The PDK used here is IHP SG13G2 with a modified .lib file: the timing, capacitance and power values were changed, while the .lef, .gds and wire RC files are unchanged. All results below are for the modified .lib, and differ from what the original PDK gives.

--- src/rtl/dm_store_if.sv ---
// Store-unit bus bundle: control-unit request side plus the word-wide data memory port.
// The slave modport is the store unit; the master modport is whatever drives it.
interface dm_store_if;
    logic        start;
    logic [1:0]  StoreSize;
    logic [31:0] Addr;
    logic [31:0] RegData;
    logic [31:0] mem_rdata;
    logic [31:0] mem_addr;
    logic [31:0] mem_wdata;
    logic        mem_re;
    logic        mem_we;
    logic        busy;
    logic        done;
    logic        misalign;
    logic [2:0]  fsm_state;

    // Handshake: start is a one-cycle request honoured only while busy=0; the
    // request completes with exactly one done pulse, qualified by misalign.
    modport slave (
        input  start, StoreSize, Addr, RegData, mem_rdata,
        output mem_addr, mem_wdata, mem_re, mem_we, busy, done, misalign, fsm_state
    );

    modport master (
        output start, StoreSize, Addr, RegData, mem_rdata,
        input  mem_addr, mem_wdata, mem_re, mem_we, busy, done, misalign, fsm_state
    );
endinterface

--- src/rtl/dm_store_unit.sv ---
// MEM-phase store controller: word stores write directly, byte/half stores do a
// read-modify-write of the containing little-endian word.
module dm_store_unit (
    input  logic        clk,
    input  logic        Reset,
    dm_store_if.slave   bus
);
    typedef enum logic [2:0] {
        IDLE  = 3'd0,
        READ  = 3'd1,
        MERGE = 3'd2,
        WRITE = 3'd3,
        DONE  = 3'd4
    } state_t;

    localparam logic [1:0] SZ_BYTE = 2'b00;
    localparam logic [1:0] SZ_HALF = 2'b01;
    localparam logic [1:0] SZ_WORD = 2'b10;

    state_t      state_q, state_d;
    logic [31:0] addr_q;
    logic [1:0]  size_q;
    logic [31:0] data_q;
    logic [31:0] wbuf;
    logic        mis_q;
    logic        req_bad;
    logic        accept;
    logic [31:0] merged;

    assign accept = (state_q == IDLE) && bus.start;

    // The verdict is taken on the operands being registered this edge, so it is
    // identical to checking addr_q/size_q and saves a cycle.
    always_comb begin
        req_bad = 1'b0;
        case (bus.StoreSize)
            SZ_HALF: req_bad = bus.Addr[0];
            SZ_WORD: req_bad = |bus.Addr[1:0];
            SZ_BYTE: req_bad = 1'b0;
            default: req_bad = 1'b1;
        endcase
    end

    always_ff @(posedge clk) begin
        if (!Reset) begin
            state_q <= IDLE;
            addr_q  <= '0;
            size_q  <= '0;
            data_q  <= '0;
            wbuf    <= '0;
            mis_q   <= 1'b0;
        end else begin
            state_q <= state_d;
            if (accept) begin
                addr_q <= bus.Addr;
                size_q <= bus.StoreSize;
                data_q <= bus.RegData;
                mis_q  <= req_bad;
            end
            if (state_q == MERGE) begin
                wbuf <= merged;
            end
        end
    end

    always_comb begin
        state_d = state_q;
        case (state_q)
            IDLE: begin
                if (bus.start) begin
                    if (req_bad)                        state_d = DONE;
                    else if (bus.StoreSize == SZ_WORD)  state_d = WRITE;
                    else                                state_d = READ;
                end
            end
            READ:    state_d = MERGE;
            MERGE:   state_d = WRITE;
            WRITE:   state_d = DONE;
            DONE:    state_d = IDLE;
            default: state_d = IDLE;
        endcase
    end

    // Lane replacement into the word fetched during READ.
    always_comb begin
        merged = bus.mem_rdata;
        if (size_q == SZ_BYTE) begin
            case (addr_q[1:0])
                2'd0:    merged[7:0]   = data_q[7:0];
                2'd1:    merged[15:8]  = data_q[7:0];
                2'd2:    merged[23:16] = data_q[7:0];
                default: merged[31:24] = data_q[7:0];
            endcase
        end else begin
            if (addr_q[1]) merged[31:16] = data_q[15:0];
            else           merged[15:0]  = data_q[15:0];
        end
    end

    assign bus.mem_addr  = {addr_q[31:2], 2'b00};
    assign bus.mem_re    = (state_q == READ);
    assign bus.mem_we    = (state_q == WRITE);
    assign bus.mem_wdata = (state_q != WRITE) ? 32'h0 :
                           (size_q == SZ_WORD) ? data_q : wbuf;
    assign bus.busy      = (state_q != IDLE);
    assign bus.done      = (state_q == DONE);
    assign bus.misalign  = (state_q == DONE) && mis_q;
    assign bus.fsm_state = state_q;
endmodule

--- src/flat_wrapper.sv ---
// flat-port wrapper written by rule: the top's interface ports become plain ports
module dm_store_unit_flat 
  (clk, Reset, bus_start, bus_StoreSize, bus_Addr, bus_RegData, bus_mem_rdata, bus_mem_addr, bus_mem_wdata, bus_mem_re, bus_mem_we, bus_busy, bus_done, bus_misalign, bus_fsm_state);
  dm_store_if bus_i ();
  input  logic clk;
  input  logic Reset;
  input wire logic [$bits(bus_i.start)-1:0] bus_start;
  input wire logic [$bits(bus_i.StoreSize)-1:0] bus_StoreSize;
  input wire logic [$bits(bus_i.Addr)-1:0] bus_Addr;
  input wire logic [$bits(bus_i.RegData)-1:0] bus_RegData;
  input wire logic [$bits(bus_i.mem_rdata)-1:0] bus_mem_rdata;
  output wire logic [$bits(bus_i.mem_addr)-1:0] bus_mem_addr;
  output wire logic [$bits(bus_i.mem_wdata)-1:0] bus_mem_wdata;
  output wire logic [$bits(bus_i.mem_re)-1:0] bus_mem_re;
  output wire logic [$bits(bus_i.mem_we)-1:0] bus_mem_we;
  output wire logic [$bits(bus_i.busy)-1:0] bus_busy;
  output wire logic [$bits(bus_i.done)-1:0] bus_done;
  output wire logic [$bits(bus_i.misalign)-1:0] bus_misalign;
  output wire logic [$bits(bus_i.fsm_state)-1:0] bus_fsm_state;
  assign bus_i.start = bus_start;
  assign bus_i.StoreSize = bus_StoreSize;
  assign bus_i.Addr = bus_Addr;
  assign bus_i.RegData = bus_RegData;
  assign bus_i.mem_rdata = bus_mem_rdata;
  assign bus_mem_addr = bus_i.mem_addr;
  assign bus_mem_wdata = bus_i.mem_wdata;
  assign bus_mem_re = bus_i.mem_re;
  assign bus_mem_we = bus_i.mem_we;
  assign bus_busy = bus_i.busy;
  assign bus_done = bus_i.done;
  assign bus_misalign = bus_i.misalign;
  assign bus_fsm_state = bus_i.fsm_state;
  dm_store_unit u_core (.clk(clk), .Reset(Reset), .bus(bus_i));
endmodule
--- config.mk ---
export PLATFORM = ihp-sg13g2
export DESIGN_NAME = dm_store_unit_flat
export DESIGN_NICKNAME = d
export VERILOG_FILES = /design/src/rtl/dm_store_if.sv /design/src/rtl/dm_store_unit.sv /design/src/flat_wrapper.sv
export SDC_FILE = /design/constraint.sdc
export NUM_CORES = 1
export LEC_CHECK = 0
export ABC_CLOCK_PERIOD_IN_PS = 1000
export CAP_MARGIN = 20
export CORE_MARGIN = 35
export CORE_UTILIZATION = 60
export DETAILED_ROUTE_END_ITERATION = 10
export DONT_BUFFER_PORTS = 1
export LIB_FILES = /design/modified/sg13g2_stdcell_typ_1p20V_25C.lib
export MAX_ROUTING_LAYER = Metal4
export PLACE_DENSITY = 0.79
export SYNTH_ARGS = -nofsm -noshare
export SYNTH_HDL_FRONTEND = slang
export SYNTH_SLANG_ARGS = --single-unit
export TNS_END_PERCENT = 5
--- constraint.sdc ---
create_clock -name clk -period 1 [get_ports clk]
set_clock_uncertainty 0.1 [all_clocks]
set_input_delay 0.1 -clock clk [delete_from_list [all_inputs] [get_ports clk]]
set_output_delay 0.1 -clock clk [all_outputs]
set_load 0.005 [all_outputs]
--- ihp-sg13g2_excerpts/config.mk ---
# Excerpt of ihp-sg13g2/config.mk
# The design's config.mk overrides what is set with ?=.
export DONT_USE_CELLS += \
sg13g2_lgcp_1 \
sg13g2_sighold \
sg13g2_slgcp_1 \
sg13g2_dfrbp_2
export IO_PLACER_V ?= Metal2
export IO_PLACER_H ?= Metal3
export CORE_MARGIN ?= 17.5
export PLACE_DENSITY ?= 0.65
export MIN_ROUTING_LAYER    ?= Metal2
export MAX_ROUTING_LAYER    ?= Metal5
--- ihp-sg13g2_excerpts/tech.lef ---
# Excerpt of ihp-sg13g2/lef/sg13g2_tech.lef
LAYER Metal2
  TYPE ROUTING ;
  DIRECTION VERTICAL ;
  PITCH 0.48 ;
  WIDTH 0.20 ;
END Metal2
LAYER Metal3
  TYPE ROUTING ;
  DIRECTION HORIZONTAL ;
  PITCH 0.42 ;
  WIDTH 0.20 ;
END Metal3
LAYER Metal4
  TYPE ROUTING ;
  DIRECTION VERTICAL ;
  PITCH 0.48 ;
  WIDTH 0.20 ;
END Metal4
LAYER Metal5
  TYPE ROUTING ;
  DIRECTION HORIZONTAL ;
  PITCH 0.42 ;
  WIDTH 0.20 ;
END Metal5
# Excerpt of ihp-sg13g2/lef/sg13g2_stdcell.lef
SITE CoreSite
  CLASS CORE ;
  SIZE 0.48 BY 3.78 ;
END CoreSite
--- ihp-sg13g2_excerpts/setRC.tcl ---
# Excerpt of ihp-sg13g2/setRC.tcl
# Resistance in kohm and capacitance in pF, per um of wire. Final timing uses extracted values instead.
set_layer_rc -layer Metal2 -resistance 2.53519E-03 -capacitance 1.69121E-04
set_layer_rc -layer Metal3 -resistance 1.54329E-03 -capacitance 1.82832E-04
set_layer_rc -layer Metal4 -resistance 6.31424E-04 -capacitance 1.66454E-04
set_layer_rc -layer Metal5 -resistance 6.84051E-04 -capacitance 8.57431E-05
set_wire_rc -signal -resistance 2.07259E-03 -capacitance 1.73072E-04
set_wire_rc -clock -resistance 2.48603E-03 -capacitance 1.44812E-04
--- ihp-sg13g2_excerpts/modified/cells.lib ---
/* Modified .lib (not the original IHP SG13G2 values) */
/* Excerpt of the modified library that the flow read. Cells: for some kinds of gate, the type with
   the most total area after synthesis of the first run. Some cells of the worst setup path after
   layout of the first run are included. Some of that path's arcs have their delay table, with only
   the index points near the path's slews and loads. Further tables are examples, with their first
   few index points only. Everything else is left out. */
/* /design/modified/sg13g2_stdcell_typ_1p20V_25C.lib (modified) */
library (sg13g2_stdcell_typ_1p20V_25C) {
  delay_model : table_lookup;
  capacitive_load_unit (1,pf);
  leakage_power_unit : "1pW";
  time_unit : "1ns";
  voltage_unit : "1V";
  nom_voltage : 1.2;
  power_lut_template (POWER_7x7ds1) {
    variable_1 : input_transition_time;
    variable_2 : total_output_net_capacitance;
  }
  lu_table_template (TIMING_DELAY_7x7ds1) {
    variable_1 : input_net_transition;
    variable_2 : total_output_net_capacitance;
  }
  power_lut_template (passive_POWER_7x1ds1) {
    variable_1 : input_transition_time;
  }
  cell (sg13g2_a21oi_1) {
    area : 9.072;
    cell_leakage_power : 137.372;
    pin (Y) {
      direction : "output";
      function : "!((A1*A2)+B1)";
      timing () {
        related_pin : "A1";
        timing_sense : negative_unate;
        timing_type : combinational;
        cell_rise (TIMING_DELAY_7x7ds1) {
          index_1 ("0.0186, 0.0966, 0.174");
          index_2 ("0.001, 0.0234, 0.039");
          values ( \
            "0.0455029, 0.173342, 0.260674", \
            "0.0704684, 0.204827, 0.29257", \
            "0.0841345, 0.231298, 0.320158" \
          );
        }
      }
    }
    pin (A1) {
      direction : "input";
      capacitance : 0.00201933;
    }
    pin (A2) {
      direction : "input";
      capacitance : 0.00204316;
    }
    pin (B1) {
      direction : "input";
      capacitance : 0.00192845;
    }
  }
  cell (sg13g2_and2_1) {
    area : 9.072;
    cell_leakage_power : 243.57;
    pin (X) {
      direction : "output";
      function : "(A*B)";
      timing () {
        related_pin : "A";
        timing_sense : positive_unate;
        timing_type : combinational;
        cell_rise (TIMING_DELAY_7x7ds1) {
          index_1 ("0.0186, 0.0966");
          index_2 ("0.001, 0.0234, 0.039");
          values ( \
            "0.0848608, 0.172905, 0.228845", \
            "0.126064, 0.215354, 0.271196" \
          );
        }
      }
      internal_power () {
        related_pin : "B";
        rise_power (POWER_7x7ds1) {
          index_1 ("0.0186, 0.0966, 0.174");
          index_2 ("0.001, 0.0234");
          values ( \
            "0.00834359, 0.00877333", \
            "0.00808036, 0.00846505", \
            "0.00803241, 0.00835308" \
          );
        }
      }
    }
    pin (A) {
      direction : "input";
      capacitance : 0.00233916;
    }
    pin (B) {
      direction : "input";
      capacitance : 0.00233323;
    }
  }
  cell (sg13g2_buf_1) {
    area : 7.2576;
    cell_leakage_power : 164.372;
    pin (X) {
      direction : "output";
      function : "A";
    }
    pin (A) {
      direction : "input";
      capacitance : 0.00219549;
    }
  }
  cell (sg13g2_buf_8) {
    area : 23.5872;
    pin (X) {
      direction : "output";
      function : "A";
      timing () {
        related_pin : "A";
        timing_sense : positive_unate;
        timing_type : combinational;
        cell_fall (TIMING_DELAY_7x7ds1) {
          index_1 ("0.0186, 0.0966, 0.174");
          index_2 ("0.001, 0.1872, 0.312");
          values ( \
            "0.0453894, 0.0925805, 0.118297", \
            "0.0721426, 0.120205, 0.145965", \
            "0.0899546, 0.139575, 0.165346" \
          );
        }
      }
    }
    pin (A) {
      direction : "input";
      capacitance : 0.00830881;
    }
  }
  cell (sg13g2_dfrbpq_1) {
    area : 48.9888;
    cell_leakage_power : 719.828;
    pin (Q) {
      direction : "output";
      function : "IQ";
    }
    pin (CLK) {
      direction : "input";
      capacitance : 0.00191108;
      internal_power () {
        rise_power (passive_POWER_7x1ds1) {
          index_1 ("0.0186, 0.0966, 0.174");
          values ( \
            "0.0129248, 0.0124728, 0.0125037" \
          );
        }
      }
    }
    pin (D) {
      direction : "input";
      capacitance : 0.000979538;
    }
    pin (RESET_B) {
      direction : "input";
      capacitance : 0.0035098;
    }
    ff (IQ,IQN) {
      clear : "RESET_B'";
      clocked_on : "CLK";
      next_state : "D";
    }
  }
  cell (sg13g2_dfrbpq_2) {
    area : 50.8032;
    pin (Q) {
      direction : "output";
      function : "IQ";
      timing () {
        related_pin : "CLK";
        timing_sense : non_unate;
        timing_type : rising_edge;
        cell_fall (TIMING_DELAY_7x7ds1) {
          index_1 ("0.0186, 0.0966");
          index_2 ("0.001, 0.0468");
          values ( \
            "0.121761, 0.167293", \
            "0.149192, 0.194672" \
          );
        }
      }
    }
    pin (CLK) {
      direction : "input";
      capacitance : 0.00191755;
    }
    pin (D) {
      direction : "input";
      capacitance : 0.000982063;
    }
    pin (RESET_B) {
      direction : "input";
      capacitance : 0.0035402;
    }
    ff (IQ,IQN) {
      clear : "RESET_B'";
      clocked_on : "CLK";
      next_state : "D";
    }
  }
  cell (sg13g2_inv_1) {
    area : 5.4432;
    cell_leakage_power : 102.695;
    pin (Y) {
      direction : "output";
      function : "!(A)";
      timing () {
        related_pin : "A";
        timing_sense : negative_unate;
        timing_type : combinational;
        cell_rise (TIMING_DELAY_7x7ds1) {
          index_1 ("0.0186, 0.0966, 0.174");
          index_2 ("0.001, 0.0234, 0.039");
          values ( \
            "0.0259115, 0.10697, 0.161453", \
            "0.0501901, 0.160498, 0.217151", \
            "0.0623187, 0.202898, 0.266159" \
          );
        }
      }
    }
    pin (A) {
      direction : "input";
      capacitance : 0.00194987;
    }
  }
  cell (sg13g2_mux2_1) {
    area : 18.144;
    cell_leakage_power : 261.119;
    pin (X) {
      direction : "output";
      function : "(!S*A0)+(S*A1)";
      timing () {
        related_pin : "A0";
        timing_sense : positive_unate;
        timing_type : combinational;
        cell_rise (TIMING_DELAY_7x7ds1) {
          index_1 ("0.0186, 0.0966");
          index_2 ("0.001, 0.0234");
          values ( \
            "0.055989, 0.106037", \
            "0.081157, 0.13144" \
          );
        }
      }
      internal_power () {
        related_pin : "S";
        rise_power (POWER_7x7ds1) {
          index_1 ("0.0186, 0.0966");
          index_2 ("0.001, 0.0234");
          values ( \
            "0.00980291, 0.010214", \
            "0.00970426, 0.0100945" \
          );
        }
      }
    }
    pin (A0) {
      direction : "input";
      capacitance : 0.00214102;
    }
    pin (A1) {
      direction : "input";
      capacitance : 0.00222115;
    }
    pin (S) {
      direction : "input";
      capacitance : 0.00388874;
    }
  }
  cell (sg13g2_nand2_1) {
    area : 7.2576;
    cell_leakage_power : 95.0574;
    pin (Y) {
      direction : "output";
      function : "!(A*B)";
      timing () {
        related_pin : "A";
        timing_sense : negative_unate;
        timing_type : combinational;
        cell_rise (TIMING_DELAY_7x7ds1) {
          index_1 ("0.0186, 0.0966, 0.174");
          index_2 ("0.001, 0.0234, 0.039");
          values ( \
            "0.0188559, 0.072094, 0.10798", \
            "0.0362756, 0.107496, 0.144662", \
            "0.0449688, 0.135546, 0.17715" \
          );
        }
      }
    }
    pin (A) {
      direction : "input";
      capacitance : 0.0023376;
    }
    pin (B) {
      direction : "input";
      capacitance : 0.00241228;
    }
  }
  cell (sg13g2_nor2b_2) {
    area : 12.7008;
    pin (Y) {
      direction : "output";
      function : "!(A+!B_N)";
      timing () {
        related_pin : "A";
        timing_sense : negative_unate;
        timing_type : combinational;
        cell_rise (TIMING_DELAY_7x7ds1) {
          index_1 ("0.0186, 0.0966, 0.174");
          index_2 ("0.001, 0.0468");
          values ( \
            "0.0304147, 0.165249", \
            "0.0507922, 0.200221", \
            "0.0610862, 0.233464" \
          );
        }
      }
      timing () {
        related_pin : "B_N";
        timing_sense : positive_unate;
        timing_type : combinational;
        cell_rise (TIMING_DELAY_7x7ds1) {
          index_1 ("0.0186, 0.0966");
          index_2 ("0.001, 0.0468");
          values ( \
            "0.0777717, 0.211842", \
            "0.115418, 0.249606" \
          );
        }
      }
    }
    pin (A) {
      direction : "input";
      capacitance : 0.00436717;
    }
    pin (B_N) {
      direction : "input";
      capacitance : 0.00206396;
    }
  }
  cell (sg13g2_nor3_1) {
    area : 9.072;
    cell_leakage_power : 113.15;
    pin (Y) {
      direction : "output";
      function : "!(A+B+C)";
    }
    pin (A) {
      direction : "input";
      capacitance : 0.00231845;
    }
    pin (B) {
      direction : "input";
      capacitance : 0.00232714;
    }
    pin (C) {
      direction : "input";
      capacitance : 0.00223205;
    }
  }
  cell (sg13g2_o21ai_1) {
    area : 9.072;
    cell_leakage_power : 192.493;
    pin (Y) {
      direction : "output";
      function : "!((A1+A2)*B1)";
      timing () {
        related_pin : "A1";
        timing_sense : negative_unate;
        timing_type : combinational;
        cell_rise (TIMING_DELAY_7x7ds1) {
          index_1 ("0.0186, 0.0966, 0.174");
          index_2 ("0.001, 0.0234");
          values ( \
            "0.0541416, 0.181138", \
            "0.0772321, 0.207386", \
            "0.092246, 0.22985" \
          );
        }
      }
    }
    pin (A1) {
      direction : "input";
      capacitance : 0.00330412;
    }
    pin (A2) {
      direction : "input";
      capacitance : 0.00327379;
    }
    pin (B1) {
      direction : "input";
      capacitance : 0.00314544;
    }
  }
  cell (sg13g2_or2_1) {
    area : 9.072;
    cell_leakage_power : 159.704;
    pin (X) {
      direction : "output";
      function : "(A+B)";
      timing () {
        related_pin : "A";
        timing_sense : positive_unate;
        timing_type : combinational;
        cell_rise (TIMING_DELAY_7x7ds1) {
          index_1 ("0.0186, 0.0966, 0.174");
          index_2 ("0.001, 0.0234, 0.039");
          values ( \
            "0.0535484, 0.116224, 0.157485", \
            "0.0888539, 0.152027, 0.193338", \
            "0.111622, 0.175621, 0.216894" \
          );
        }
      }
    }
    pin (A) {
      direction : "input";
      capacitance : 0.001975;
    }
    pin (B) {
      direction : "input";
      capacitance : 0.0018377;
    }
  }
  cell (sg13g2_tiehi) {
    area : 7.2576;
    cell_leakage_power : 84.1958;
    pin (L_HI) {
      direction : "output";
      function : "1";
    }
  }
  cell (sg13g2_xor2_1) {
    area : 14.5152;
    cell_leakage_power : 243.958;
    pin (X) {
      direction : "output";
      function : "(A^B)";
      timing () {
        related_pin : "A";
        timing_sense : non_unate;
        timing_type : combinational;
        cell_rise (TIMING_DELAY_7x7ds1) {
          index_1 ("0.0186, 0.0966");
          index_2 ("0.001, 0.0234");
          values ( \
            "0.0563772, 0.18304", \
            "0.083846, 0.214816" \
          );
        }
      }
    }
    pin (A) {
      direction : "input";
      capacitance : 0.00580272;
    }
    pin (B) {
      direction : "input";
      capacitance : 0.00518697;
    }
  }
}
The following results are with the modified .lib, not the original.
* Word-level counts from Yosys, hierarchy flattened
Index checks and enable logic that the tools add are counted.
Word-level totals: output and inout bits 72, register bits after elaboration 102, input bits 101, logic and storage cells 40
Operators by class: reduce and logical (&&, ||, !) cells 9, multiplexer cells 14, eq/ne operators 11
Operators by type and width (number):
- $mux 32 | 3
- $mux 16 | 2
- $mux 8 | 4
- $pmux 3 s4 | 1
- $eq 2x2->1 const B | 3
- $eq 3x2->1 const B | 2
- $logic_not 2->1 | 3
- $mux 3 | 2
- $eq 2x1->1 const B | 2
- $eq 3x1->1 const B | 1
- $eq 3x3->1 const B | 1
- $logic_not 3->1 | 1
- $ne 3x2->1 const B | 1
- $pmux 1 s3 | 1
- $reduce_bool 3->1 | 1
- $reduce_or 3->1 | 1
- $logic_and 1x1->1 | 2
- $mux 2 | 1
- $ne 2x2->1 const B | 1
- $reduce_or 2->1 | 1

* Depth between registers and ports, before layout
Gate-level depths: netlist of the first run.
depth after elaboration 5, gate-level depth with buffers 8

* Worst setup path after synthesis of the first run
Ideal clock, no wire load.
path type reg-to-reg, from register u_core.state_q[1], in the netlist u_core.bus.fsm_state[1], to register u_core.data_q[7], arrival time 0.677 ns, path slack 0.137 ns, setup time 0.086 ns, stages on the path, launching flop included 9, buffers on the path 4, path through dfrbpq_1 -> buf_8 -> nor3_2 -> nand2_1 -> buf_4 -> buf_16 -> buf_16 -> mux2_1 -> and2_1
Between the ends: longest elaborated chain between the ends 2
RTL lines:
- from (decl) | RTL line dm_store_unit.sv:20 | state_t state_q, state_d;
- from (signal assigned) | RTL line dm_store_unit.sv:53 | state_q <= state_d;
- $logic_not 3->1 | RTL line dm_store_unit.sv:30 | assign accept = (state_q == IDLE) && bus.start;
- $logic_and 1x1->1 | RTL line dm_store_unit.sv:30
- to (signal assigned) | RTL line dm_store_unit.sv:57 | data_q <= bus.RegData;
- to (decl) | RTL line dm_store_unit.sv:23 | logic [31:0] data_q;
Every way passes these cells. A chain may end at the register's enable or synchronous reset.

* Worst setup path after layout of the first run
from register u_core.state_q[2], in the netlist u_core.bus.fsm_state[2], to output port bus_mem_re
Between the ends: longest elaborated chain between the ends 1
RTL lines:
- $eq 3x1->1 | RTL line dm_store_unit.sv:101 | assign bus.mem_re = (state_q == READ);
- to (decl) | RTL line flat_wrapper.sv:14 | output wire logic [$bits(bus_i.mem_re)-1:0] bus_mem_re;
Every way passes these cells.

* The excerpt's cells in the synthesized netlist of the first run
Cells by type:
- dfrbpq_1 | number 102, area 4996.9 µm²
- mux2_1 | number 101, area 1832.5 µm²
- and2_1 | number 69, area 626.0 µm²
- nand2_1 | number 70, area 508.0 µm²
- buf_1 | number 69, area 500.8 µm²
- o21ai_1 | number 53, area 480.8 µm²
- nor3_1 | number 47, area 426.4 µm²
- a21oi_1 | number 37, area 335.7 µm²
- buf_8 | number 2, area 47.2 µm²
- inv_1 | number 6, area 32.7 µm²
- xor2_1 | number 1, area 14.5 µm²
- or2_1 | number 1, area 9.1 µm²
- tiehi | number 1, area 7.3 µm²
- other types (11) | number 63, area 718.5 µm²
- total | number 622, area 10536.2 µm²

* Worst setup path after layout of the first run, arc by arc
With extracted wires. A load is pins plus wire; the timer also models wire resistance, so a delay can differ from the table's value at that load.
Start of the path: path type reg-to-output, clock arrival at the launching flip-flop 0.2272 ns
Arc by arc:
- dfrbpq_2 | pins CLK to Q, edge in and out rise to fall, input wire delay 0.0000 ns, input slew 0.0233 ns, fanout 2, load 0.0143 pF, arc delay 0.1365 ns
- buf_8 | pins A to X, edge in and out fall to fall, input wire delay 0.0002 ns, input slew 0.0255 ns, fanout 3, load 0.0191 pF, arc delay 0.0523 ns
- nor2b_2 | pins A to Y, edge in and out fall to rise, input wire delay 0.0003 ns, input slew 0.0163 ns, fanout 2, load 0.0113 pF, arc delay 0.0601 ns
- buf_2 | pins A to X, edge in and out rise to rise, input wire delay 0.0001 ns, input slew 0.0622 ns, fanout 1, load 0.0092 pF, arc delay 0.0645 ns
- buf_2 | pins A to X, edge in and out rise to rise, input wire delay 0.0002 ns, input slew 0.0227 ns, fanout 1, load 0.0044 pF, arc delay 0.0456 ns
- buf_2 | pins A to X, edge in and out rise to rise, input wire delay 0.0000 ns, input slew 0.0154 ns, fanout 1, load 0.0082 pF, arc delay 0.0472 ns
- buf_1 | pins A to X, edge in and out rise to rise, input wire delay 0.0001 ns, input slew 0.0201 ns, fanout 1, load 0.0055 pF, arc delay 0.0456 ns
- buf_1 | pins A to X, edge in and out rise to rise, input wire delay 0.0001 ns, input slew 0.0226 ns, fanout 1, load 0.0060 pF, arc delay 0.0477 ns
- nor2b_2 | pins B_N to Y, edge in and out rise to rise, input wire delay 0.0001 ns, input slew 0.0243 ns, fanout 1, load 0.0102 pF, arc delay 0.1073 ns
At the end point: arrival time 0.8352 ns, required time 0.8000 ns, path slack -0.0352 ns

The following results are with the modified .lib, not the original.
==> flow_metrics.py, run 1 <==
metrics = {
    "floorplanning": {
        "start_util": 0.621,
        "fp.dieArea_mm2": 0.0410,
        "taps": 0,
        "dieWidth_um": 203,
        "rows": 34,
        "die_height_um": 203,
        "io-pin-count": 173,
        "coreArea_mm2": 0.0170,
    },
    "layout": {
        "filler_cell_count": 584,
        "antenna_cells": 0,
        "layout-drive-gt1-share": 0.152,
        "post-route-util": 0.808,
        "nets": 943,
        "syn_to_final_growth_pct": 30.2,
    },
    "synth": {
        "synth_seq_area_share": 0.474,
        "syn_inst": 622,
        "synth_seq_cells": 102,
        "synth_top_cell_by_area": "dfrbpq_1",
        "yosysTopAreaCellShare": 0.474,
        "syn_area_mm2": 0.0105,
        "synth_area_leaders": "dfrbpq_1 (47%), mux2_1 (17%), and2_1 (5.9%)",
        "synth.distinct_cells": 24,
        "yosysWarningCount": 1,
        "syn_area_per_cell_um2": 16.9,
    },
    "global_routing": {
        "grt.total_usage": 0.112,
        "grt_max_degree": 102,
        "grt_antenna_before_repair": 0,
        "grt_overflow": 0,
        "grt_pass1_vias": 4728,
        "grt_pass1_wl_mm": 37.2,
    },
    "cts": {
        "insertion_delay_ps": 230,
        "cts_root_buf": "buf_4",
        "clock_path_buffers": 2,
        "cts_sinks": 102,
        "cts.clk_slew.worst_paths_ps": 20,
        "cts.htree.levels": 4,
        "cts_tree": "built",
        "numCtsBuffers": 17,
    },
    "flow_run": {
        "drv_cap": 0,
    },
    "detailed_routing": {
        "drt_wl_total_mm": 28.5,
        "avgRoutedWirePerCell_um": 33.5,
        "vias": 5033,
        "route.detailed.drc": 0,
        "viasPerCell": 5.92,
        "drt-pass1-iter-count": 4,
        "drt.antenna.violating_nets": 0,
        "first_iter_violations": 325,
    },
    "worst_setup_path": {
        "crit_fanout": 3,
        "arrival_ps": 840,
        "cp.required_ps": 800,
        "worstSetupStartpointType": "flip-flop",
        "setup.worst_path.end_class": "output port",
        "crit_type": "reg2out",
        "reg2regPathDepth": 5,
    },
    "sta": {
        "setup_viol": 10,
        "drv_slew": 0,
        "period_needed_ps": 1040,
        "fmax_mhz": 966,
        "layout_setup_ws_ps": -35.2,
        "hold_violations": 0,
        "relSlewSlack": 0.875,
        "worst_pin_slew_ps": 314,
        "drv_fanout": 2,
        "rsz0062_at_grt": "yes",
        "period_share": 1.04,
    },
    "placement": {
        "dp_hpwl_mm": 19.9,
        "port_buffers": 0,
        "preCtsSetupSlack_ps": 55.5,
        "gp_congestion": 0.723,
    },
    "pwr": {
        "swShare": 0.145,
        "p_sw_mw": 1.69,
        "powerDensity_mw_per_mm2": 851,
        "p_clk_frac": 0.232,
        "power_mw": 11.7,
        "seq_power_share": 0.612,
        "intPower_mw": 9.97,
        "comb_power_share": 0.156,
        "p_leak_nw": 463,
        "peakVddDrop_v": 0.0305,
    },
    "min_path": {
        "holdCritPathClass": "in2reg",
        "min_path_cells": 4,
    },
    "status": {
        "status": "complete, but fails checks",
        "violations": "fanout limit, setup timing",
    },
}
==> layer usage <==
| metal | wire length, um | GRT usage | share of wire | vias up |
|---|---|---|---|---|
| Metal1 | - | - | - | 2491 |
| Metal2 | 14900 | 0.193 | 0.52 | 2382 |
| Metal3 | 12500 | 0.134 | 0.44 | 160 |
| Metal4 | 1130 | 0.00471 | 0.040 | 0 |
| Metal5 | 0 | - | 0 | - |
==> cell type report <==
type,count,area [um2],area share
timing repair buffer,185,2610,0.190
clock buffer,17,392,0.0286
inverter,6,34.5,0.00251
clock inverter,10,54.4,0.00397
multi-input combinational,426,4870,0.355
tie,104,755,0.0550
sequential,102,5010,0.365
==> final timing paths <==
check | from | end | slack (ps)
max | u_core.bus.fsm_state[2] | bus_mem_re | -40
min | Reset | u_core.wbuf[12] | 40
max reg2reg | u_core.size_q[1] | u_core.wbuf[17] | -10
min reg2reg | u_core.wbuf[27] | u_core.wbuf[27] | 110
==> cells in the final DEF (no fill, tap or decap), drive strengths merged <==
| master | n |
|---|---|
| tiehi | 102 |
| dfrbpq | 102 |
| mux2 | 101 |
| buf | 101 |
| dlygate4sd3 | 100 |
| nand2 | 70 |
| and2 | 69 |
| o21ai | 53 |
| nor3 | 48 |
| a21oi | 37 |
| nor2 | 20 |
| nand3 | 17 |
| inv | 16 |
| nor2b | 4 |
| nand2b | 3 |
| tielo | 2 |
| xor2 | 1 |
| nand4 | 1 |
| or2 | 1 |
| and3 | 1 |
| dlygate4sd2 | 1 |
==> power groups by stage <==
stage / clock network (mW) / logic [mW] / registers, mW
2_1_floorplan: 0 / 1.22 / 7.07
3_3_place_gp: 0 / 1.17 / 7.17
3_5_place_dp: 0 / 1.20 / 7.18
4_1_cts: 2.75 / 1.38 / 7.14
5_1_grt: 2.90 / 1.93 / 7.17
6_report: 2.71 / 1.82 / 7.14
==> through the flow <==
stage	instances	setup TNS (ps)	hold slack [ps]	area (um2)
3_5_place_dp	708	0	101	11000
6_report	850	-146	39.5	13700
5_1_grt	850	-3140	29.3	13700
3_3_place_gp	708	0	99.5	11000
4_1_cts	776	-179	-108	12300
2_1_floorplan	724	0	88.5	11300
==> worst max-delay path, stage by stage (launching register included) <==
cell and delay, ps:
dfrbpq_2 140, buf_8 50, nor2b_2 60, buf_2 60, buf_2 50, buf_2 50
buf_1 50, buf_1 50, nor2b_2 110
==> sequential cells by signal, summed over array words and instances (netlist names) <==
signal,cells
u_core.addr_q,32
u_core.bus.fsm_state,3
u_core.data_q,32
u_core.mis_q,1
u_core.size_q,2
u_core.wbuf,32
==> cell usage after synthesis, drive strengths merged <==
| cell | n |
|---|---|
| inv | 6 |
| mux2 | 101 |
| nor3 | 48 |
| or2 | 1 |
| o21ai | 53 |
| nand4 | 1 |
| tiehi | 1 |
| and2 | 69 |
| a21oi | 37 |
| nand2b | 3 |
| tielo | 1 |
| buf | 86 |
| nor2b | 4 |
| nand2 | 70 |
| dfrbpq | 102 |
| and3 | 1 |
| nor2 | 20 |
| nand3 | 17 |
| xor2 | 1 |
==> timing repair <==
| item | in CTS | in global routing |
|---|---|---|
| hold endpoints to repair | 102 | 102 |
| setup buffers | 14 | 1 |
| hold buffers | 29 | 73 |
| resized for setup | 59 | 50 |
| setup endpoints to repair | 34 | 127 |
| pin swaps | 2 | 14 |
| cloned | 0 | 0 |
==> logic make-up after synthesis <==
group | synth area share
xor gates and xnor gates | 0.00138
and+or+nand+nor | 0.187
other | 0.00138
AOI/OAI and AO/OA | 0.0775
DFF | 0.474
buffers and inverters | 0.0844
muxes | 0.174
(Power assumes the default switching activity.)
==> inputs of run 2 (changes only) <==
- CORE_ASPECT_RATIO: not set -> 0.7
- CORE_UTILIZATION: 60 -> 50
- PLACE_DENSITY: 0.79 -> 0.67
The following results are with the modified .lib, not the original.
==> run 2 against run 1 <==
Against the previous run: the run ends with hold timing, fanout limit, setup timing unresolved; combinational power down 7%; routed wire length down 0.55%; register-to-register slack better by 50 ps; highest routed layer unchanged.
==> flow_metrics.py, run 2 (synthesis gave the netlist of run 1 again) <==
metrics = {
    "layout": {
        "top_regs": "u_core.addr_q: 32 flops, u_core.data_q: 32 flops, u_core.wbuf: 32 flops",
        "syn_to_final_growth_pct": 33.5,
        "final_common_cell": "tiehi",
        "ff_latch_area_mm2": 0.00500,
        "post-route-util": 0.693,
        "final_cells": 856,
        "layout-drive-gt1-share": 0.140,
        "filler_cell_count": 915,
        "postLayoutCellArea_mm2": 0.0141,
        "multi_input_area_mm2": 0.00484,
        "nets": 949,
        "antenna_cells": 0,
        "final_cell_mix": "tiehi (102), mux2_1 (101), dfrbpq_1 (99), dlygate4sd3_1 (96), and2_1 (68)",
    },
    "pwr": {
        "intPower_mw": 11.6,
        "power_mw": 13.5,
        "p_leak_nw": 728,
        "seq_power_share": 0.530,
        "p_clk_frac": 0.343,
        "peakVddDrop_v": 0.0163,
        "comb_power_share": 0.126,
        "swShare": 0.136,
        "p_sw_mw": 1.83,
        "powerDensity_mw_per_mm2": 957,
    },
    "detailed_routing": {
        "drt-pass1-iter-count": 5,
        "route.detailed.drc": 0,
        "vias": 4979,
        "drt.antenna.violating_nets": 0,
        "first_iter_violations": 244,
        "drt_wl_total_mm": 28.3,
        "avgRoutedWirePerCell_um": 33.1,
        "viasPerCell": 5.82,
    },
    "worst_setup_path": {
        "crit_fanout": 7,
        "worstSetupStartpointType": "flip-flop",
        "setup.worst_path.end_class": "output port",
        "arrival_ps": 800,
        "cp.required_ps": 800,
        "crit_type": "reg2out",
    },
    "floorplanning": {
        "rows": 31,
        "fp.dieArea_mm2": 0.0466,
        "taps": 0,
        "coreArea_mm2": 0.0203,
        "die_height_um": 191,
        "dieWidth_um": 244,
        "start_util": 0.519,
        "io-pin-count": 173,
    },
    "sta": {
        "fmax_mhz": 999,
        "hold_ws_ps": -6.82,
        "worst_pin_slew_ps": 250,
        "setup_viol": 1,
        "period_needed_ps": 1000,
        "tns_ps": -0.666,
        "relSlewSlack": 0.900,
        "period_share": 1.00,
        "layout_setup_ws_ps": -0.666,
        "drv_fanout": 3,
        "drv_slew": 0,
        "rsz0062_at_grt": "yes",
        "hold_violations": 2,
    },
    "placement": {
        "preCtsSetupSlack_ps": 61.2,
        "port_buffers": 0,
        "dp_cells": 725,
        "dp_hpwl_mm": 21.4,
        "placed_cell_area_mm2": 0.0111,
        "gp_congestion": 0.693,
    },
    "status": {
        "violations": "hold timing, fanout limit, setup timing",
        "status": "complete, but fails checks",
    },
    "cts": {
        "cts_tree": "built",
        "cts.clk_slew.worst_paths_ps": 20,
        "clock_path_buffers": 2,
        "cts_sinks": 102,
        "numCtsBuffers": 17,
        "cts.htree.levels": 4,
        "insertion_delay_ps": 200,
        "cts_root_buf": "buf_8",
    },
    "flow_run": {
        "drv_cap": 0,
    },
    "global_routing": {
        "grt_pass1_vias": 4806,
        "grt.total_usage": 0.102,
        "grt_use_metal3": 0.119,
        "grt_antenna_before_repair": 0,
        "use_metal2": 0.181,
        "grt_max_degree": 102,
        "busiest_layer": "Metal2",
        "grt_pass1_wl_mm": 37.5,
        "grt_overflow": 0,
        "use_metal4": 0.000648,
    },
    "min_path": {
        "holdCritPathClass": "in2reg",
    },
}
## run 2: changes by cell type in the layout (fill, tap and decap cells not counted), moves of 2 or more
cell           previous run  this run
buf_16                    1        18
buf_8                    27        11
nand2_1                  60        63
dfrbpq_2                  5         3
buf_2                    36        34
nand2_2                  10         7
dfrbpq_1                 97        99
buf_1                    27        39
dlygate4sd3_1           100        96
## run 2: timing repair
item | CTS | global route
pin swaps | 0 | 3
endpoints found under the hold margin | 102 | 73
hold buffers | 23 | 75
gates resized for setup | 45 | 45
setup endpoints to repair | 34 | 37
setup buffers | 6 | 0
## run 2: cell type report
type                    instances  share of cell area
clock buffers                  17              0.0533
clock inverters                10             0.00387
multi-input cells             426               0.344
inverters                       6             0.00245
tie cells                     104              0.0536
repair buffers                191               0.187
flip-flops and latches        102               0.356
## run 2: power by group through the flow
stage	registers [mW]	logic, mW	clock network [mW]
final	7.14	1.70	4.63
after global routing	7.18	1.82	4.83
after CTS	7.15	1.33	4.70
after detailed placement	7.18	1.20	0
after global placement	7.18	1.17	0
after floorplan	7.07	1.22	0
## run 2: per-layer routing
| layer | share of wire | routed length (um) | vias to the layer above |
|---|---|---|---|
| Metal2 | 0.54 | 15400 | 2299 |
| Metal1 | - | - | 2509 |
| Metal3 | 0.42 | 11900 | 171 |
| Metal4 | 0.036 | 1030 | 0 |
| Metal5 | 0 | 0 | - |
## run 2: final timing paths
| kind | startpoint | endpoint | slack (ps) | depth (start not counted) |
|---|---|---|---|---|
| worst min register to register | u_core.wbuf[10] | u_core.wbuf[10] | 110 | 2 |
| worst max register to register | u_core.bus.fsm_state[2] | u_core.bus.fsm_state[1] | 40 | 5 |
| worst max-delay path | u_core.size_q[1] | bus_mem_wdata[5] | -0.7 | 6 |
| worst min-delay path | bus_mem_rdata[8] | u_core.wbuf[8] | -7 | 3 |
## run 2: critical path, stage by stage, from the launching register on
cell and delay (ps):
dfrbpq_2 140, nor2b_2 120, buf_2 70, buf_4 70, nand2_1 60, a21oi_2 70, buf_2 70
==> inputs of run 3 (changes only) <==
- ABC_CLOCK_PERIOD_IN_PS: 1000 -> 850
- PLACE_DENSITY: 0.67 -> 0.7
- SKIP_CTS_REPAIR_TIMING: not set -> 1
- clock period: 1 -> 0.85 ns (I/O delays scaled with it)
The following results are with the modified .lib, not the original.
==> run 3 against run 2 <==
Against the previous run: the run still ends with hold timing, fanout limit, setup timing unresolved; die area stayed put; highest routed layer unchanged; routed wire length decreased by 2.6%; count of clock-buffer cells in the layout is the same; largest power group unchanged; combinational power grew 16%; power grew 18%; global-route usage hardly changed; register-to-register slack worse by 120 ps; critical path depth increased by 2.
==> flow_metrics.py, run 3 (synthesis gave the netlist of run 1 again) <==
metrics = {
    "layout": {
        "nets": 921,
        "syn_to_final_growth_pct": 30.2,
        "final_cell_mix": "tiehi (102), mux2_1 (101), dfrbpq_1 (100), and2_1 (68), nand2_1 (66)",
        "antenna_cells": 0,
        "final_cells": 828,
        "top_regs": "u_core.addr_q: 32 flops, u_core.data_q: 32 flops, u_core.wbuf: 32 flops",
        "layout-drive-gt1-share": 0.179,
        "final_common_cell": "tiehi",
    },
    "sta": {
        "tns_ps": -7790,
        "setup_viol": 113,
        "hold_violations": 102,
        "period_share": 1.22,
        "drv_fanout": 1,
        "worst_pin_slew_ps": 234,
        "fmax_mhz": 967,
        "drv_slew": 0,
        "period_needed_ps": 1030,
        "hold_ws_ps": -130,
        "layout_setup_ws_ps": -185,
        "relSlewSlack": 0.907,
        "rsz0062_at_grt": "yes",
    },
    "worst_setup_path": {
        "setup.worst_path.end_class": "output port",
        "crit_fanout": 8,
        "cp_common_cell": "buf_2",
        "crit_type": "reg2out",
        "max_stage_delay_ps": 130,
        "cp_cell_sequence": "buf_2, buf_2, nor2b_2, nand2_2, buf_8, buf_16, a21oi_2, buf_2",
        "arrival_ps": 850,
        "cp.required_ps": 660,
        "cpMaxStageDelayCell": "dfrbpq_2",
        "worstSetupStartpointType": "flip-flop",
    },
    "detailed_routing": {
        "drt_wl_total_mm": 27.6,
        "route.detailed.drc": 0,
        "avgRoutedWirePerCell_um": 33.3,
        "drt-pass1-iter-count": 6,
        "first_iter_violations": 305,
        "drt.antenna.violating_nets": 0,
        "vias": 4821,
        "viasPerCell": 5.82,
    },
    "pwr": {
        "seq_power_share": 0.531,
        "peakVddDrop_v": 0.0171,
        "power_mw": 15.8,
        "p_leak_nw": 737,
        "p_clk_frac": 0.344,
        "p_sw_mw": 2.13,
        "powerDensity_mw_per_mm2": 1150,
        "intPower_mw": 13.7,
        "swShare": 0.135,
        "comb_power_share": 0.125,
    },
    "global_routing": {
        "grt.total_usage": 0.102,
        "grt_overflow": 0,
        "grt_max_degree": 102,
        "grt_antenna_before_repair": 0,
        "grt_pass1_vias": 4804,
        "grt_pass1_wl_mm": 37.9,
    },
    "floorplanning": {
        "start_util": 0.519,
        "die_height_um": 191,
        "fp.dieArea_mm2": 0.0466,
        "rows": 31,
        "taps": 0,
        "io-pin-count": 173,
        "dieWidth_um": 244,
        "coreArea_mm2": 0.0203,
    },
    "cts": {
        "cts_root_buf": "buf_8",
        "cts.htree.levels": 4,
        "cts.clk_slew.worst_paths_ps": 20,
        "insertion_delay_ps": 200,
        "cts_tree": "built",
        "numCtsBuffers": 17,
        "clock_path_buffers": 2,
        "cts_sinks": 102,
    },
    "placement": {
        "gp_congestion": 0.709,
        "dp_hpwl_mm": 21.6,
        "preCtsSetupSlack_ps": -93.4,
        "port_buffers": 0,
        "dp_cells": 741,
    },
    "flow_run": {
        "drv_cap": 0,
    },
    "status": {
        "status": "complete, but fails checks",
        "violations": "hold timing, fanout limit, setup timing",
    },
    "min_path": {
        "holdCritPathClass": "in2reg",
    },
}
[run 3: changes by cell type in the layout (fill, tap and decap cells not counted), moves of 2 or more]
cell / change
dlygate4sd3_1: -40
buf_1: -14
buf_2: +13
nor3_1: -8
nor3_2: +8
buf_8: +7
buf_4: +6
nand2_1: +3
nand2_2: -3
a21oi_1: +2
a21oi_2: -2
[run 3: power groups by stage]
| stage | clock [mW] | combinational [mW] | sequential [mW] |
|---|---|---|---|
| final | 5.45 | 1.98 | 8.40 |
| after global placement | 0 | 1.57 | 8.44 |
| after floorplan | 0 | 1.44 | 8.32 |
| after global routing | 5.69 | 2.11 | 8.44 |
| after CTS | 5.52 | 1.62 | 8.41 |
| after detailed placement | 0 | 1.61 | 8.45 |
[run 3: area by class of cell]
cell class	count	area [um2]
clock inverter	10	54.4
sequential	102	5000
clock buffer	17	749
multi-input combinational	426	4880
tie	104	755
inverter	6	34.5
timing repair buffer	163	2250
fill	963	6580
[run 3: final timing paths]
check	start	to	slack [ps]	cells after the start
min	Reset	u_core.wbuf[3]	-130	2
max reg2reg	u_core.bus.fsm_state[0]	u_core.data_q[23]	-80	8
min reg2reg	u_core.wbuf[12]	u_core.wbuf[12]	110	2
max	u_core.bus.fsm_state[0]	bus_mem_wdata[7]	-180	8
[run 3: routing by layer]
layer,global-route usage,wire [um],vias up
Metal3,0.120,12100,134
Metal2,0.181,14700,2235
Metal4,0,819,0
Metal1,-,-,2452
Metal5,-,0,-
[run 3: through the flow]
step	hold WS, ps	instance area, um2	utilization
floorplan	73.5	11300	-
CTS	-125	12400	0.609
global route	-82.7	13700	0.676
finish	-130	13700	0.676
global placement	89.0	11600	0.570
detailed placement	86.7	11600	0.570
[run 3: worst max-delay path: cells and delay by family (launching register included)]
kind                   cells  cell delay [ps]
AO/OA/AOI/OAI              1               70
buffers and inverters      5              290
flip-flops                 1              130
AND/OR/NAND/NOR            2              170
